`config.mk`:
```
export PLATFORM = ihp-sg13g2
export DESIGN_NAME = fcmp_pipe
export DESIGN_NICKNAME = d
export VERILOG_FILES = /design/src/rtl/fpu_pkg.sv /design/src/rtl/fcmp_pipe_s1.sv /design/src/rtl/fcmp_pipe.sv
export SDC_FILE = /design/constraint.sdc
export NUM_CORES = 1
export LEC_CHECK = 0
export ABC_AREA = 1
export BUFFER_PORTS_ARGS = -buffer_cell sg13g2_buf_2
export CAP_MARGIN = 20
export CORE_ASPECT_RATIO = 0.7
export CORE_MARGIN = 30
export CORE_UTILIZATION = 45
export CTS_BUF_LIST = sg13g2_buf_8
export DETAILED_ROUTE_END_ITERATION = 16
export PLACE_DENSITY = 0.69
export SETUP_SLACK_MARGIN = 0.3
export SLEW_MARGIN = 20
export SYNTH_ARGS = -nofsm -noshare
export SYNTH_HDL_FRONTEND = slang
export SYNTH_SLANG_ARGS = --single-unit
```
`constraint.sdc`:
```
create_clock -name clk -period 4.2 [get_ports clk]
set_clock_uncertainty 0.05 [all_clocks]
set_input_delay 0.21 -clock clk [delete_from_list [all_inputs] [get_ports clk]]
set_output_delay 0.21 -clock clk [all_outputs]
set_load 0.02 [all_outputs]
```
`src/rtl/fpu_pkg.sv`:
```
// Shared FPU definitions: compare/select opcodes and the single-precision field split.
package fpu_pkg;

  localparam int unsigned EXP_W = 8;
  localparam int unsigned MAN_W = 23;

  typedef enum logic [2:0] {
    FEQ  = 3'd0,
    FLT  = 3'd1,
    FLE  = 3'd2,
    FMIN = 3'd3,
    FMAX = 3'd4
  } fcmp_op_t;

  typedef struct packed {
    logic             s;
    logic [EXP_W-1:0] e;
    logic [MAN_W-1:0] m;
  } fp32_t;

endpackage

```
`src/rtl/fcmp_pipe_s1.sv`:
```
// Stage-1 field compare: equality and borrow of exponent and mantissa subtractions.
module fcmp_pipe_s1
  import fpu_pkg::*;
(
  input  logic [EXP_W-1:0] ex,
  input  logic [EXP_W-1:0] ey,
  input  logic [MAN_W-1:0] mx,
  input  logic [MAN_W-1:0] my,
  output logic             e_eq,
  output logic             e_lt,
  output logic             m_eq,
  output logic             m_lt
);

  logic [EXP_W:0] e_diff;
  logic [MAN_W:0] m_diff;

  // The extra top bit of each difference is the borrow, i.e. x-field < y-field.
  assign e_diff = {1'b0, ex} - {1'b0, ey};
  assign m_diff = {1'b0, mx} - {1'b0, my};

  assign e_eq = (e_diff == '0);
  assign e_lt = e_diff[EXP_W];
  assign m_eq = (m_diff == '0);
  assign m_lt = m_diff[MAN_W];

endmodule

```
`src/rtl/fcmp_pipe.sv`:
```
// Two-stage pipelined float compare/select (FEQ/FLT/FLE/FMIN/FMAX) with valid/ready on both sides.
module fcmp_pipe
  import fpu_pkg::*;
#(
  parameter int unsigned TAG_W = 5
) (
  input  logic             clk,
  input  logic             rst,
  input  logic             in_valid,
  output logic             in_ready,
  input  logic [2:0]       op,
  input  logic [31:0]      x,
  input  logic [31:0]      y,
  input  logic [TAG_W-1:0] in_tag,
  output logic             out_valid,
  input  logic             out_ready,
  output logic [31:0]      res,
  output logic [TAG_W-1:0] out_tag,
  output logic             out_illegal
);

  fp32_t fx, fy;
  assign fx = x;
  assign fy = y;

  logic c_e_eq, c_e_lt, c_m_eq, c_m_lt;

  fcmp_pipe_s1 u_s1 (
    .ex   (fx.e),
    .ey   (fy.e),
    .mx   (fx.m),
    .my   (fy.m),
    .e_eq (c_e_eq),
    .e_lt (c_e_lt),
    .m_eq (c_m_eq),
    .m_lt (c_m_lt)
  );

  logic             s1_valid;
  logic [2:0]       s1_op;
  logic [TAG_W-1:0] s1_tag;
  logic [31:0]      s1_x, s1_y;
  logic             s1_sx, s1_sy;
  logic             s1_e_eq, s1_e_lt, s1_m_eq, s1_m_lt;

  logic s2_adv, s1_adv;
  assign s2_adv   = ~out_valid | out_ready;
  assign s1_adv   = ~s1_valid | s2_adv;
  assign in_ready = s1_adv;

  always_ff @(posedge clk) begin
    if (rst) begin
      s1_valid <= 1'b0;
      s1_op    <= '0;
      s1_tag   <= '0;
      s1_x     <= '0;
      s1_y     <= '0;
      s1_sx    <= 1'b0;
      s1_sy    <= 1'b0;
      s1_e_eq  <= 1'b0;
      s1_e_lt  <= 1'b0;
      s1_m_eq  <= 1'b0;
      s1_m_lt  <= 1'b0;
    end else if (s1_adv) begin
      s1_valid <= in_valid;
      if (in_valid) begin
        s1_op   <= op;
        s1_tag  <= in_tag;
        s1_x    <= x;
        s1_y    <= y;
        s1_sx   <= fx.s;
        s1_sy   <= fy.s;
        s1_e_eq <= c_e_eq;
        s1_e_lt <= c_e_lt;
        s1_m_eq <= c_m_eq;
        s1_m_lt <= c_m_lt;
      end
    end
  end

  logic        mag_eq, mag_lt, eq, le, lt;
  logic [31:0] res_d;
  logic        illegal_d;

  always_comb begin
    mag_eq    = s1_e_eq & s1_m_eq;
    mag_lt    = s1_e_lt | (s1_e_eq & s1_m_lt);
    eq        = (s1_sx == s1_sy) & mag_eq;
    // Negative below non-negative; same sign orders by magnitude, reversed when negative.
    unique case ({s1_sx, s1_sy})
      2'b10:   le = 1'b1;
      2'b01:   le = 1'b0;
      2'b00:   le = mag_lt | mag_eq;
      default: le = ~mag_lt;
    endcase
    lt        = le & ~eq;
    res_d     = '0;
    illegal_d = 1'b0;
    case (s1_op)
      FEQ:     res_d = {31'b0, eq};
      FLT:     res_d = {31'b0, lt};
      FLE:     res_d = {31'b0, le};
      FMIN:    res_d = le ? s1_x : s1_y;
      FMAX:    res_d = le ? s1_y : s1_x;
      default: illegal_d = 1'b1;
    endcase
  end

  always_ff @(posedge clk) begin
    if (rst) begin
      out_valid   <= 1'b0;
      res         <= '0;
      out_tag     <= '0;
      out_illegal <= 1'b0;
    end else if (s2_adv) begin
      out_valid <= s1_valid;
      if (s1_valid) begin
        res         <= res_d;
        out_tag     <= s1_tag;
        out_illegal <= illegal_d;
      end
    end
  end

endmodule

```
======== Word level (Yosys, flattened, before mapping) ========
Cells that the tools add are included.
word-level totals
  flip-flop bits (word level) ............. 118
  output and inout bits ................... 40
  word-level logic and storage cells ...... 48
  input bits .............................. 76
cells by class
  add/sub/neg operators ................... 2
  equality and inequality tests ........... 7
  bitwise gates (word level) .............. 12
  reduce and logical (&&, ||, !) cells .... 7
  multiplexer cells ....................... 5
operators by type and width
  kind                                                              count
  32-bit one-hot mux with 5 select lines                            1
  32-bit two-way mux                                                2
  24-bit logical NOT                                                1
  23-bit by 23-bit subtractor with 24-bit output                    1
  9-bit logical NOT                                                 1
  8-bit by 8-bit subtractor with 9-bit output                       1
  3-bit by 2-bit == test with 1-bit output (second input constant)  2
  5-bit OR reduction                                                1
  1-bit bitwise AND                                                 4
  1-bit NOT                                                         4
  1-bit bitwise OR                                                  4
  2-bit AND reduction                                               2
  3-bit by 1-bit == test with 1-bit output (second input constant)  1
  3-bit == test (second input constant)                             1
  3-bit logical NOT                                                 1
  1-bit one-hot mux with 3 select lines                             1
  2-bit by 1-bit == test with 1-bit output (second input constant)  1
  2-bit == test (second input constant)                             1
  2-bit logical NOT                                                 1
  1-bit == test                                                     1
  1-bit two-way mux                                                 1

======== Logic depth before layout (Yosys ltp) ========
Gate-level depths: netlist of run 1.
  word-level depth ........................ 6
  mapped depth ............................ 30
  depth with buffers taken out ............ 30

======== Cells and area by module ========
From an unflattened synthesis of run 1, not the netlist that was laid out.
unflattened totals
  cell total of the unflattened synthesis .. 1018
  area, all modules ....................... 13620.4 µm²
by module, submodules not included
  module        cells each  seq. area each (µm²)  area each (µm²)  times used
  fcmp_pipe     767         5682.7                11477.9          1
  fcmp_pipe_s1  251         0.0                   2142.6           1

======== Worst setup path after synthesis of run 1 ========
OpenSTA, ideal clock, no wires.
  kind .................................... register to register
  from .................................... register out_valid
  to ...................................... register s1_m_eq
  stages on the path, launching flop included .. 23
  setup slack ............................. 2.396 ns
  path buffers ............................ 1
  data required time ...................... 4.032 ns
  period minus slack after synthesis ...... 1.804 ns
  arrival ................................. 1.636 ns
  library setup time ...................... 0.118 ns
  path through ............................ dfrbpq_1 -> nand3_1 -> nand2_1 -> buf_4 -> inv_4 -> nand4_1 -> nor2b_1 -> nand3_1 -> nor2_1 -> nand2_1 -> nor2_1 -> nand3_1 -> nor2_2 -> nand2_2 -> nor2_2 -> nand2_2 -> nor2_1 -> nand3_1 -> nor2_2 -> nand3_1 -> nor2b_2 -> nor2b_2 -> nor2b_2
between the ends
  cells in the longest elaborated chain, start to end .. 4
ends and longest elaborated chain
  element                        RTL line          RTL
  from (decl)                    fcmp_pipe.sv:15   output logic out_valid,
  from (signal assigned)         fcmp_pipe.sv:116  out_valid <= s1_valid;
  1-bit NOT                      fcmp_pipe.sv:47   assign s2_adv = ~out_valid | out_ready;
  1-bit bitwise OR               fcmp_pipe.sv:47
  1-bit bitwise OR               fcmp_pipe.sv:48   assign s1_adv = ~s1_valid | s2_adv;
  via in_ready                   fcmp_pipe.sv:10   output logic in_ready,
  2-bit AND reduction (no line)  --
  to (signal assigned)           fcmp_pipe.sv:75   s1_m_eq <= c_m_eq;
  to (decl)                      fcmp_pipe.sv:44   logic s1_e_eq, s1_e_lt, s1_m_eq, s1_m_lt;
The timed path passes the listed nets, and every way through them passes these cells.
A chain may end at the register's enable or synchronous reset.

======== Final worst setup path of run 1 ========
  from .................................... register s1_e_eq
  to ...................................... register res[2]
between the ends
  cells in the longest elaborated chain, start to end .. 6
  elaborated cells on any way between the ends .. 9
  those cells by class .................... mux: 4; bitwise: 5
ends and longest elaborated chain
  element                                               RTL line                            RTL
  from (decl)                                           fcmp_pipe.sv:44
  from (signal assigned)                                fcmp_pipe.sv:73                     s1_e_eq <= c_e_eq;
  1-bit bitwise AND                                     fcmp_pipe.sv:87                     mag_lt = s1_e_lt | (s1_e_eq & s1_m_lt);
  1-bit bitwise OR                                      fcmp_pipe.sv:87
  1-bit bitwise OR / 1-bit NOT (equally long branches)  fcmp_pipe.sv:93, fcmp_pipe.sv:94
  1-bit one-hot mux with 3 select lines (*)             fcmp_pipe.sv:90                     unique case ({s1_sx, s1_sy})
  32-bit two-way mux (on tied branches)                 fcmp_pipe.sv:104, fcmp_pipe.sv:103
  32-bit one-hot mux with 5 select lines (*)            fcmp_pipe.sv:99                     case (s1_op)
  to (signal assigned)                                  fcmp_pipe.sv:118                    res <= res_d;
  to (decl)                                             fcmp_pipe.sv:17                     output logic [31:0] res,
Mark *: on every way between the ends. The rest lies on a longest branch, timed or not.

==> results of run 1 <==
-- stage by stage --
stage	area (um2)	hold slack (ns)	util
final	15700	0.0449	0.580
after global routing	15700	0.0204	0.580
after CTS	15700	0.0255	0.580
after detailed placement	14500	0.227	0.534
after global placement	14500	0.228	0.534
after floorplan	13300	0.219	-
-- worst paths after layout --
check                                       startpoint                      end  cells after the start
worst min-delay path                               rst    s1_y[23]$_SDFFE_PP0P_                      2
worst max-delay path              s1_e_eq$_SDFFE_PP0P_      res[2]$_SDFFE_PP0P_                     11
worst max register to register    s1_e_eq$_SDFFE_PP0P_      res[2]$_SDFFE_PP0P_                     11
worst min register to register  s1_tag[4]$_SDFFE_PP0P_  out_tag[4]$_SDFFE_PP0P_                      2
-- final cells by class --
class | instances | area (um2) | area share
inverter | 132 | 755 | 0.0482
multi-input combinational | 616 | 5580 | 0.356
sequential | 116 | 5680 | 0.363
timing repair buffer | 190 | 1590 | 0.101
clock buffer | 49 | 1160 | 0.0737
clock inverter | 12 | 65.3 | 0.00417
tie | 116 | 842 | 0.0537
-- layer usage --
layer | vias up | GRT usage | share of wire | wire, um
Metal1 | 3628 | - | - | -
Metal2 | 2897 | 0.164 | 0.52 | 14300
Metal3 | 92 | 0.120 | 0.46 | 12600
Metal4 | 0 | 0.000844 | 0.013 | 341
Metal5 | - | 0 | 0 | 0
-- power by group through the flow --
stage	logic (mW)	clock network [mW]	registers [mW]
6_report	0.354	1.26	1.60
5_1_grt	0.400	1.33	1.60
4_1_cts	0.353	1.27	1.60
3_5_place_dp	0.351	0	1.61
3_3_place_gp	0.343	0	1.61
2_1_floorplan	0.221	0	1.62
-- flip-flops by register name (all words and copies together) (netlist names) --
signal       count
res             32
s1_x            32
s1_y            32
out_tag          5
s1_tag           5
s1_op            3
out_illegal      1
out_valid        1
s1_e_eq          1
s1_e_lt          1
s1_m_eq          1
s1_m_lt          1
s1_valid         1
-- cell usage after synthesis (3+ instances only) --
library cell     count  area share
sg13g2_a21oi_1     190        0.14
sg13g2_o21ai_1     122       0.089
sg13g2_inv_1       120       0.052
sg13g2_dfrbpq_1    116        0.46
sg13g2_nand2_1     110       0.064
sg13g2_buf_1        52       0.030
sg13g2_nor2_1       47       0.027
sg13g2_a22oi_1      35       0.030
sg13g2_nand2_2      33       0.029
sg13g2_nand3_1      14       0.010
sg13g2_nor2b_1      13      0.0095
sg13g2_xnor2_1      10       0.012
sg13g2_inv_2         8      0.0047
sg13g2_nand2b_1      8      0.0058
sg13g2_nor2_2        8      0.0070
sg13g2_xor2_1        7      0.0081
sg13g2_nor3_1        5      0.0036
sg13g2_inv_4         4      0.0035
sg13g2_buf_4         3      0.0035
sg13g2_nand3b_1      3      0.0031
sg13g2_nand4_1       3      0.0026
sg13g2_nor2b_2       3      0.0031
-- logic make-up (layout without fill, tap and decap cells) --
group,after synthesis,in the layout,share of synthesized area
AOI/OAI and AO/OA,349,349,0.260
DFF,116,116,0.456
other,1,116,0.000582
and+or+nand+nor,250,250,0.168
xor gates and xnor gates,17,17,0.0198
buffers and inverters,188,383,0.0962
==> metrics.log, run 1 <==
INFO  metric detail_route.iter0.violations = 329
INFO  metric crit_top_cell = sg13g2_buf_1
INFO  metric layout_common_cells = 190 x sg13g2_a21oi_1, 132 x sg13g2_inv_1, 122 x sg13g2_o21ai_1, 116 x sg13g2_dfrbpq_1, 116 x sg13g2_tiehi
INFO  metric path_clk_slew = roughly 0.020 ns
INFO  metric cap_viol_max_count = 0
INFO  metric cp_data_required_time = 4.32 ns
INFO  metric internal_power = around 2.6 mW
INFO  metric num-nets-final = ~1,300
INFO  metric floorplan.initialDensity = 0.461
INFO  metric cp-start-kind = flip-flop
INFO  metric global_route_wire_length_before_repair = approximately 43 mm
INFO  metric setup_viol_count_final = 0
INFO  metric tap-cell-count = 0
INFO  metric synth.ff_latch_count = ~120
INFO  metric via_count_of_the_first_global_routing_pass = between 6,000 and 7,000
INFO  metric drt-vias-per-instance = 5.38
INFO  metric dpl.cell_count = roughly 1,200
INFO  metric cts-root-buf = sg13g2_buf_8
INFO  metric tritoncts = built
INFO  metric maxClockFrequency = roughly 460 MHz
INFO  metric timing.slew.headroom = 0.873
INFO  metric insertedDiodeCount = 0
INFO  metric worstSetupPathType = reg2reg
INFO  metric all_layer_global_routing_usage = 0.0702
INFO  metric ys.warnings.count = 1
INFO  metric area.growth.synth_to_final = 25.6%
INFO  metric die_h = around 200 um
INFO  metric htree_levels = 5
INFO  metric die-area = between 50,000 and 60,000 um2
INFO  metric final_min_period_over_clock_period = 0.515
INFO  metric pins_over_their_fanout_limit = 1
INFO  metric critical_path_arrival = 2.28 ns
INFO  metric routed-via-count = roughly 6,600
INFO  metric grt_start_max_net_pins = 17
INFO  metric post_route_cells_drive_above_1_share = 0.180
INFO  metric syn_avg_cell_area = 13.5 um2
INFO  metric routed_wl = roughly 27 mm
INFO  metric ir_drop = 4350 uV
INFO  metric slowest_stage = sg13g2_nand2_1
INFO  metric worst_setup_path_end_kind = flip-flop
INFO  metric grt_setup_unrepaired = false
INFO  metric number_of_cells_produced_by_synthesis = around 900
INFO  metric netSwitchingFraction = 0.203
INFO  metric seqPwrFrac = 0.497
INFO  metric report.final.slew_viol_count = 0
INFO  metric fillers = between 1,500 and 2,000
INFO  metric place.gp.congestion = just over 0.5
INFO  metric number_of_cts_inserted_buffers = 49
INFO  metric tns = 0 ns
INFO  metric failed_checks = fanout limit
INFO  metric power.total = ~3.2 mW
INFO  metric worst_path_largest_cell_delay = 0.26 ns
INFO  metric dominantRegCellSynth = sg13g2_dfrbpq_1
INFO  metric portion_of_total_power_attributed_to_combinational_logic = 0.110
INFO  metric share_clk_of_total_power = 0.393
INFO  metric yosysSeqAreaShare = 0.456
INFO  metric pwr_density_cell = 205 nW/um2
INFO  metric grt_antenna_before_repair = 0
INFO  metric io-pin-count = ~120
INFO  metric cp_num_buf_inv = 5
INFO  metric worst_skew_pair.late_latency = around 0.30 ns
INFO  metric power_leakage = approximately 800 nW
INFO  metric layout.cells.most_common = sg13g2_a21oi_1
INFO  metric synth_cell_types = 29
INFO  metric clkSinkCount = between 100 and 150
INFO  metric crit_chain = a21oi_1 -> a21o_1 -> nand2_1 -> inv_1 -> buf_1 -> buf_1 -> buf_1 -> buf_1 -> nand2_1 -> a22oi_1 -> a21oi_1
INFO  metric placement.io_buffers = 115
INFO  metric outcome = finished with violations
INFO  metric r2r_slack = about 2 ns
INFO  metric drtPass1Iterations = 4
INFO  metric fin_crit = about 2.2 ns
INFO  metric wire_per_inst = 22.1 um
INFO  metric layout_setup_ws = just over 2 ns
INFO  metric floorplan.die.width = 259 um
INFO  metric cts.repair.resized = 0
INFO  metric tightestPinTransition = 0.320 ns
INFO  metric final-instance-count-excl-fill = 1,231
INFO  metric detailed_place_hpwl = around 22 mm
INFO  metric globalRoute.totalOverflow = 0
INFO  metric p_sw = ~650 uW
INFO  metric pre_cts_ws = 2.05 ns
INFO  metric min_path_type = in2reg
INFO  metric area_of_the_placeable_core = 27,000 um2
INFO  metric worst_path_dominant_cell_family = buffers and inverters
INFO  metric drcViolationCount = 0
INFO  metric crit_fanout = 8
INFO  metric post_syn_area = ~12,000 um2
INFO  metric finalHoldViolations = 0
INFO  metric cts.repair_timing.setup_buffer_count = 0
INFO  metric cts_hold_buf = 0
INFO  metric placement_rows = 36
INFO  metric max-clock-path-buffers = 3
INFO  metric antenna_violating_nets_post_route = 0
(Power assumes the default switching activity.)
==> run 2: changes to the inputs <==
--- a/config.mk
+++ b/config.mk
@@ -5,7 +5,7 @@
 export SDC_FILE = /design/constraint.sdc
 export NUM_CORES = 1
 export LEC_CHECK = 0
-export ABC_AREA = 1
+export ABC_AREA = 0
 export BUFFER_PORTS_ARGS = -buffer_cell sg13g2_buf_2
 export CAP_MARGIN = 20
 export CORE_ASPECT_RATIO = 0.7
@@ -13,7 +13,7 @@
 export CORE_UTILIZATION = 45
 export CTS_BUF_LIST = sg13g2_buf_8
 export DETAILED_ROUTE_END_ITERATION = 16
-export PLACE_DENSITY = 0.69
+export PLACE_DENSITY = 0.7
 export SETUP_SLACK_MARGIN = 0.3
 export SLEW_MARGIN = 20
 export SYNTH_ARGS = -nofsm -noshare
==> constraint.sdc (replaced) <==
create_clock -name clk -period 2.1 [get_ports clk]
set_clock_uncertainty 0.05 [all_clocks]
set_input_delay 0.105 -clock clk [delete_from_list [all_inputs] [get_ports clk]]
set_output_delay 0.105 -clock clk [all_outputs]
set_load 0.02 [all_outputs]
==> run 2 against run 1 <==
Net effect: the run still ends with fanout limit unresolved; core utilization is 5.7 points higher; clock-buffer cell count stayed put; combinational power is 90% higher; register-to-register slack worse by 1.6 ns; wire length is 6.2% higher.
==> metrics.log, run 2 <==
INFO  metric tightestPinTransition = 0.274 ns (was 0.320 ns)
INFO  metric layout_setup_ws = 0.370 ns (was 2.04 ns)
INFO  metric grt_start_max_net_pins = 17 (unchanged)
INFO  metric clkSinkCount = 116 (unchanged)
INFO  metric power.total = 6.38 mW (was 3.21 mW)
INFO  metric place.gp.congestion = 0.534 (was 0.511)
INFO  metric die-area = 49,500 um2 (was 51,600 um2)
INFO  metric worst_setup_path_end_kind = flip-flop (unchanged)
INFO  metric grt_setup_unrepaired = true (was false)
INFO  metric antenna_violating_nets_post_route = 0 (unchanged)
INFO  metric critical_path_arrival = 1.85 ns (was 2.28 ns)
INFO  metric via_count_of_the_first_global_routing_pass = 6,799 (was 6,861)
INFO  metric final-instance-count-excl-fill = 1,178 (was 1,231)
INFO  metric yosys.area.top_type = sg13g2_dfrbpq_1 (unchanged)
INFO  metric syn_avg_cell_area = 14.8 um2 (was 13.5 um2)
INFO  metric drtPass1Iterations = 5 (was 4)
INFO  metric drcViolationCount = 0 (unchanged)
INFO  metric pwr_density_cell = 392 nW/um2 (was 205 nW/um2)
INFO  metric max-clock-path-buffers = 3 (unchanged)
INFO  metric io-pin-count = 116 (unchanged)
INFO  metric worst_skew_pair.late_latency = 0.30 ns (about the same)
INFO  metric pins_over_their_fanout_limit = 1 (unchanged)
INFO  metric htree_levels = 5 (unchanged)
INFO  metric post_route_cells_drive_above_1_share = 0.154 (was 0.180)
INFO  metric reg_to_reg_end = s1_y[23]$_SDFFE_PP0P_ (was res[2]$_SDFFE_PP0P_)
INFO  metric layout.cells.most_common = sg13g2_nand2_1 (was sg13g2_a21oi_1)
INFO  metric insertedDiodeCount = 0 (unchanged)
INFO  metric routed_wl = 28.9 mm (was 27.2 mm)
INFO  metric min_path_cells = 3 (was 2)
INFO  metric worst_r2r_path_depth = 9 (was 11)
INFO  metric number_of_cts_inserted_buffers = 49 (unchanged)
INFO  metric ir_drop = 6030 uV (was 4350 uV)
INFO  metric cap_viol_max_count = 0 (unchanged)
INFO  metric finalHoldViolations = 0 (unchanged)
INFO  metric yosys-top-cells-count = 185 x sg13g2_nand2_1, 116 x sg13g2_dfrbpq_1, 105 x sg13g2_a21oi_1, 54 x sg13g2_nor2_1, 53 x sg13g2_buf_1 (was 190 x sg13g2_a21oi_1, 122 x sg13g2_o21ai_1, 120 x sg13g2_inv_1, 116 x sg13g2_dfrbpq_1, 110 x sg13g2_nand2_1)
INFO  metric layout_common_cells = 185 x sg13g2_nand2_1, 120 x sg13g2_buf_2, 116 x sg13g2_dfrbpq_1, 116 x sg13g2_tiehi, 104 x sg13g2_a21oi_1 (was 190 x sg13g2_a21oi_1, 132 x sg13g2_inv_1, 122 x sg13g2_o21ai_1, 116 x sg13g2_dfrbpq_1, 116 x sg13g2_tiehi)
INFO  metric synth.ff_latch_count = 116 (unchanged)
INFO  metric r2r_slack = 0.47 ns (was 2.04 ns)
INFO  metric placement_rows = 35 (was 36)
INFO  metric yosys.cell_count.top_type = sg13g2_nand2_1 (was sg13g2_a21oi_1)
INFO  metric cts-root-buf = sg13g2_buf_8 (unchanged)
INFO  metric power_leakage = 674 nW (was 796 nW)
INFO  metric place_area = 13,800 um2 (was 14,500 um2)
INFO  metric yosysSeqAreaShare = 0.482 (was 0.456)
INFO  metric setup_viol_count_final = 0 (unchanged)
INFO  metric cp_data_required_time = 2.22 ns (was 4.32 ns)
INFO  metric crit_fanout = 6 (was 8)
INFO  metric tritoncts = built (unchanged)
INFO  metric dpl.cell_count = 1,042 (was 1,170)
INFO  metric route.metal4.wl = 601 um (was 341 um)
INFO  metric failed_checks = fanout limit (unchanged)
INFO  metric final_design_area_no_fill = 16,300 um2 (was 15,700 um2)
INFO  metric synth_top_area_share = 0.482 (was 0.456)
INFO  metric outcome = finished with violations (unchanged)
INFO  metric hold_path.startpoint = out_ready (was rst)
INFO  metric tap-cell-count = 0 (unchanged)
INFO  metric number_of_cells_produced_by_synthesis = 796 (was 921)
INFO  metric pre_cts_ws = 0.0976 ns (was 2.05 ns)
INFO  metric ys.warnings.count = 1 (unchanged)
INFO  metric global_route_wire_length_before_repair = 44.4 mm (was 42.5 mm)
INFO  metric final_min_period_over_clock_period = 0.824
INFO  metric fin_crit = around 1.7 ns
INFO  metric synth_area_leaders = sg13g2_dfrbpq_1 48%, sg13g2_nand2_1 11%, sg13g2_a21oi_1 8.1% (was sg13g2_dfrbpq_1 46%, sg13g2_a21oi_1 14%, sg13g2_o21ai_1 8.9%)
INFO  metric maxClockFrequency = roughly 580 MHz
INFO  metric tns = 0 ns (unchanged)
INFO  metric worstSetupPathType = in2reg (was reg2reg)
INFO  metric min_path_type = in2reg (unchanged)
INFO  metric routed-wl-metal3 = 13.4 mm (was 12.6 mm)
INFO  metric timing.slew.headroom = 0.891 (was 0.873)
INFO  metric die_h = 195 um (was 199 um)
INFO  metric routed-via-count = 6,569 (was 6,617)
INFO  metric reg.largest.list = res (32), s1_x (32), s1_y (32) (unchanged)
INFO  metric post_syn_area = 11,800 um2 (was 12,500 um2)
INFO  metric rr_startpoint = out_valid$_SDFFE_PP0P_ (was s1_e_eq$_SDFFE_PP0P_)
INFO  metric report.final.slew_viol_count = 0 (unchanged)
INFO  metric floorplan.initialDensity = 0.462 (was 0.461)
INFO  metric detailed_place_hpwl = 22.3 mm (was 21.9 mm)
INFO  metric globalRoute.totalOverflow = 0 (unchanged)
INFO  metric fin_util = 0.637 (was 0.580)
INFO  metric whs = 0.0299 ns (was 0.0449 ns)
INFO  metric all_layer_global_routing_usage = 0.0758 (was 0.0702)
INFO  metric detail_route.iter0.violations = 378 (was 329)
INFO  metric num-nets-final = 1,244 (was 1,297)
INFO  metric timing.hold.worst_endpoint = out_valid$_SDFFE_PP0P_ (was s1_y[23]$_SDFFE_PP0P_)
INFO  metric drt-vias-per-instance = 5.58 (was 5.38)
INFO  metric synth_cell_types = 34 (was 29)
INFO  metric area.growth.synth_to_final = 37.8% (was 25.6%)
INFO  metric cp-start-kind = input pin (was flip-flop)
INFO  metric routed.top_layer = Metal4 (unchanged)
INFO  metric grt_antenna_before_repair = 0 (unchanged)
INFO  metric route.layer.metal2.wl = 15.0 mm (was 14.3 mm)
INFO  metric placement.io_buffers = 115 (unchanged)
INFO  metric area_of_the_placeable_core = 25,500 um2 (was 27,000 um2)
INFO  metric floorplan.die.width = 253 um (was 259 um)
INFO  metric wire_per_inst = 24.6 um (was 22.1 um)
INFO  metric dominantRegCellSynth = sg13g2_dfrbpq_1 (unchanged)
INFO  metric path_clk_slew = 0.02 ns (about the same)
run 2: cell count changes after synthesis, sizes merged, moves of 6 or more:
cell    previous run  this run
inv              132        27
o21ai            122        27
a21oi            190       106
nand2            143       185
a221oi             1        42
nor3               5        44
a22oi             35         3
nand2b             8        26
nor4               2         9
nor2b             16        22
run 2: cells by family (layout without fill, tap and decap cells):
family / Yosys count / in the layout / synth area share
AO/OA/AOI/OAI: 181 / 181 / 0.160
XOR/XNOR: 24 / 24 / 0.0295
buffers and inverters: 84 / 351 / 0.0499
flip-flops: 116 / 116 / 0.482
multiplexers: 5 / 5 / 0.00769
other: 1 / 116 / 0.000615
AND/OR/NAND/NOR: 385 / 385 / 0.270
run 2: repair_timing:
action	4_1_cts	5_1_grt
resized for setup	0	9
setup buffers	0	2
endpoints found under the hold margin	71	0
endpoints found under the setup margin	0	12
hold buffers	73	0
run 2: cell type report:
type,count,area (um2)
clock buffers,49,1160
clock inverters,12,65.3
fillers,1372,9280
inverters,27,147
multi-input cells,595,5560
flip-flops and latches,116,5680
tie cells,116,842
repair buffers,263,2800
run 2: worst max path at each step:
stage	startpoint	endpoint	cells after the start
2_1_floorplan	y[5]	s1_m_eq$_SDFFE_PP0P_	12
3_3_place_gp	y[5]	s1_m_eq$_SDFFE_PP0P_	12
3_5_place_dp	y[5]	s1_m_eq$_SDFFE_PP0P_	13
4_1_cts	y[12]	s1_m_eq$_SDFFE_PP0P_	12
5_1_grt	y[12]	s1_m_eq$_SDFFE_PP0P_	12
6_report	y[12]	s1_m_eq$_SDFFE_PP0P_	12
run 2: worst max-delay path, cell delays in order:
cell and delay [ns]:
sg13g2_dlygate4sd3_1 0.36, sg13g2_buf_2 0.11, sg13g2_nand2b_1 0.11, sg13g2_a221oi_1 0.18, sg13g2_o21ai_1 0.13, sg13g2_o21ai_1 0.14
sg13g2_a21oi_2 0.07, sg13g2_nor4_2 0.15, sg13g2_nor4_2 0.09, sg13g2_mux2_1 0.13, sg13g2_or4_1 0.20, sg13g2_o21ai_1 0.07
run 2: per-layer routing:
metal | GRT usage | vias up
Metal1 | - | 3478
Metal2 | 0.182 | 2960
Metal4 | 0 | 0
Metal5 | 0 | -
Metal3 | 0.127 | 131
run 2: power by group:
group	internal, mW	switching, mW
Sequential	3.14	0.0409
Clock	1.72	0.810
Combinational	0.294	0.377
==> run 3: changes to the inputs <==
--- a/config.mk
+++ b/config.mk
@@ -13,7 +13,7 @@
 export CORE_UTILIZATION = 45
 export CTS_BUF_LIST = sg13g2_buf_8
 export DETAILED_ROUTE_END_ITERATION = 16
-export PLACE_DENSITY = 0.7
+export PLACE_DENSITY = 0.72
 export SETUP_SLACK_MARGIN = 0.3
 export SLEW_MARGIN = 20
 export SYNTH_ARGS = -nofsm -noshare
==> constraint.sdc (replaced) <==
create_clock -name clk -period 1.5 [get_ports clk]
set_clock_uncertainty 0.05 [all_clocks]
set_input_delay 0.075 -clock clk [delete_from_list [all_inputs] [get_ports clk]]
set_output_delay 0.075 -clock clk [all_outputs]
set_load 0.02 [all_outputs]
==> run 3 against run 2 <==
Net effect: the run ends with fanout limit, setup timing unresolved; critical path depth rose by 2; largest power group unchanged; sequential cell count did not move; sequential share of layout area fell by 4.8 points; first-iteration DRC count fell by 0.79%; core utilization rose by 10 points; worst setup slack got worse by 0.44 ns; power rose by 46%; register-to-register slack got worse by 0.45 ns; cell area rose by 16%; die area did not move; wire length rose by 13%.
==> metrics.log, run 3 (synthesized netlist as in run 2, its figures left out) <==
INFO  metric placement.io_buffers = 115 (unchanged)
INFO  metric pwr_density_cell = 494 nW/um2 (was 392 nW/um2)
INFO  metric floorplan.die.width = 253 um (unchanged)
INFO  metric power.total = 9.31 mW (was 6.38 mW)
INFO  metric fillers = 1,157 (was 1,372)
INFO  metric slowest_stage = sg13g2_or4_1 (was sg13g2_dlygate4sd3_1)
INFO  metric final_design_area_no_fill = 18,800 um2 (was 16,300 um2)
INFO  metric grt_setup_unrepaired = true (unchanged)
INFO  metric tritoncts = built (unchanged)
INFO  metric post_route_cells_drive_above_1_share = 0.289 (was 0.154)
INFO  metric outcome = finished with violations (unchanged)
INFO  metric maxClockFrequency = 638 MHz
INFO  metric routed_wl = 32.8 mm (was 28.9 mm)
INFO  metric worst_path_largest_cell_delay = 0.20 ns (was 0.36 ns)
INFO  metric all_layer_global_routing_usage = 0.0806 (was 0.0758)
INFO  metric worst_setup_path_end_kind = flip-flop (unchanged)
INFO  metric layout_common_cells = 135 x sg13g2_buf_1, 124 x sg13g2_buf_2, 120 x sg13g2_nand2_1, 116 x sg13g2_tiehi, 112 x sg13g2_dfrbpq_1 (was 185 x sg13g2_nand2_1, 120 x sg13g2_buf_2, 116 x sg13g2_dfrbpq_1, 116 x sg13g2_tiehi, 104 x sg13g2_a21oi_1)
INFO  metric cp_data_required_time = 1.63 ns (was 2.22 ns)
INFO  metric grt_antenna_before_repair = 0 (unchanged)
INFO  metric timing.slew.headroom = 0.889 (was 0.891)
INFO  metric critical_path_arrival = 1.69 ns (was 1.85 ns)
INFO  metric layout_setup_ws = -0.0676 ns (was 0.370 ns)
INFO  metric num-nets-final = 1,356 (was 1,244)
INFO  metric routed-via-count = 7,112 (was 6,569)
INFO  metric finalHoldViolations = 0 (unchanged)
INFO  metric wire_per_inst = 25.4 um (was 24.6 um)
INFO  metric ir_drop = 9400 uV (was 6030 uV)
INFO  metric drtPass1Iterations = 4 (was 5)
INFO  metric routed-wl-metal3 = 14.6 mm (was 13.4 mm)
INFO  metric drcViolationCount = 0 (unchanged)
INFO  metric reg.largest.list = res (32), s1_x (32), s1_y (32) (unchanged)
INFO  metric die_h = 195 um (unchanged)
INFO  metric power_leakage = 583 nW (was 674 nW)
INFO  metric globalRoute.totalOverflow = 0 (unchanged)
INFO  metric fin_crit = 1.57 ns
INFO  metric die-area = 49,500 um2 (unchanged)
INFO  metric setup_viol_count_final = 2 (was 0)
INFO  metric route.metal4.wl = 1.06 mm (was 601 um)
INFO  metric pre_cts_ws = -0.371 ns (was 0.0976 ns)
INFO  metric antenna_violating_nets_post_route = 0 (unchanged)
INFO  metric final_min_period_over_clock_period = 1.05
INFO  metric detail_route.iter0.violations = 375 (was 378)
INFO  metric layout.cells.most_common = sg13g2_buf_1 (was sg13g2_nand2_1)
INFO  metric whs = 0.0158 ns (was 0.0299 ns)
INFO  metric insertedDiodeCount = 0 (unchanged)
INFO  metric crit_chain = buf_16 -> nand2b_1 -> nand3b_1 -> a221oi_1 -> buf_2 -> o21ai_1 -> buf_8 -> buf_8 -> a221oi_1 -> nor4_2 -> mux2_1 -> nand4_1 -> or4_1 -> o21ai_1 (was dlygate4sd3_1 -> buf_2 -> nand2b_1 -> a221oi_1 -> o21ai_1 -> o21ai_1 -> a21oi_2 -> nor4_2 -> nor4_2 -> mux2_1 -> or4_1 -> o21ai_1)
INFO  metric failed_checks = fanout limit, setup timing (was fanout limit)
INFO  metric path_clk_slew = 0.03 ns (was 0.02 ns)
INFO  metric route.layer.metal2.wl = 17.1 mm (was 15.0 mm)
INFO  metric area.growth.synth_to_final = 59.7% (was 37.8%)
INFO  metric clkSinkCount = 116 (unchanged)
INFO  metric cap_viol_max_count = 0 (unchanged)
INFO  metric dpl.cell_count = 1,131 (was 1,042)
INFO  metric via_count_of_the_first_global_routing_pass = 7,263 (was 6,799)
INFO  metric io-pin-count = 116 (unchanged)
INFO  metric worst_skew_pair.late_latency = 0.30 ns (about the same)
INFO  metric place_area = 14,500 um2 (was 13,800 um2)
INFO  metric fin_util = 0.738 (was 0.637)
INFO  metric worstSetupPathType = in2reg (unchanged)
INFO  metric floorplan.initialDensity = 0.462 (unchanged)
INFO  metric cp-start-kind = input pin (unchanged)
INFO  metric area_of_the_placeable_core = 25,500 um2 (unchanged)
INFO  metric number_of_cts_inserted_buffers = 49 (unchanged)
INFO  metric tap-cell-count = 0 (unchanged)
INFO  metric crit_fanout = 4 (was 6)
INFO  metric min_path_type = in2reg (unchanged)
INFO  metric drt-vias-per-instance = 5.51 (was 5.58)
INFO  metric htree_levels = 5 (unchanged)
INFO  metric detailed_place_hpwl = 23.0 mm (was 22.3 mm)
INFO  metric global_route_wire_length_before_repair = 47.3 mm (was 44.4 mm)
INFO  metric grt_start_max_net_pins = 17 (unchanged)
INFO  metric cts-root-buf = sg13g2_buf_8 (unchanged)
INFO  metric placement_rows = 35 (unchanged)
INFO  metric tightestPinTransition = 0.278 ns (was 0.274 ns)
INFO  metric pins_over_their_fanout_limit = 1 (unchanged)
INFO  metric max-clock-path-buffers = 3 (unchanged)
INFO  metric report.final.slew_viol_count = 0 (unchanged)
INFO  metric final-instance-count-excl-fill = 1,290 (was 1,178)
INFO  metric place.gp.congestion = 0.546 (was 0.534)
INFO  metric tns = -0.0887 ns (was 0 ns)
==> run 3: critical path: cells and delay by family <==
family | cells | cell delay [ns]
AOI/OAI and AO/OA | 4 | 0.51
buffers and inverters | 4 | 0.35
muxes | 1 | 0.16
and+or+nand+nor | 5 | 0.58
==> run 3: report_power, final <==
| group | switching [mW] | total (mW) | internal [mW] |
|---|---|---|---|
| Sequential | 0.0586 | 4.45 | 4.39 |
| Combinational | 0.646 | 1.30 | 0.650 |
| Clock | 1.16 | 3.56 | 2.41 |
| Total | 1.86 | 9.31 | 7.45 |
==> run 3: area by class of cell <==
type / instances / area (um2) / area share
Clock buffer: 49 / 1160 / 0.0614
Clock inverter: 12 / 65.3 / 0.00347
Inverter: 27 / 149 / 0.00790
Multi-Input combinational cell: 595 / 6160 / 0.327
Sequential cell: 116 / 5690 / 0.302
Tie cell: 116 / 842 / 0.0447
Timing Repair Buffer: 375 / 4770 / 0.253
==> run 3: per-layer routing <==
metal,global-route usage,part of all wire
Metal2,0.188,0.52
Metal3,0.139,0.45
Metal4,0.00103,0.032
Metal5,0,0.00067
==> run 3: repair_timing <==
item / CTS / global route
hold buffers: 64 / 1
endpoints found under the setup margin: 91 / 102
cloned: 0 / 0
pin swaps: 56 / 111
setup buffers: 17 / 16
resized for setup: 60 / 209
hold endpoints to repair: 65 / 1
==> run 3: final timing paths <==
kind	end	from	slack, ns	cells after the start
setup / recovery	s1_m_eq$_SDFFE_PP0P_	y[1]	-0.07	14
hold reg to reg	out_tag[0]$_SDFFE_PP0P_	s1_tag[0]$_SDFFE_PP0P_	0.24	2
hold / removal	s1_x[7]$_SDFFE_PP0P_	x[7]	0.02	4
setup reg to reg	res[0]$_SDFFE_PP0P_	s1_e_lt$_SDFFE_PP0P_	0.02	15
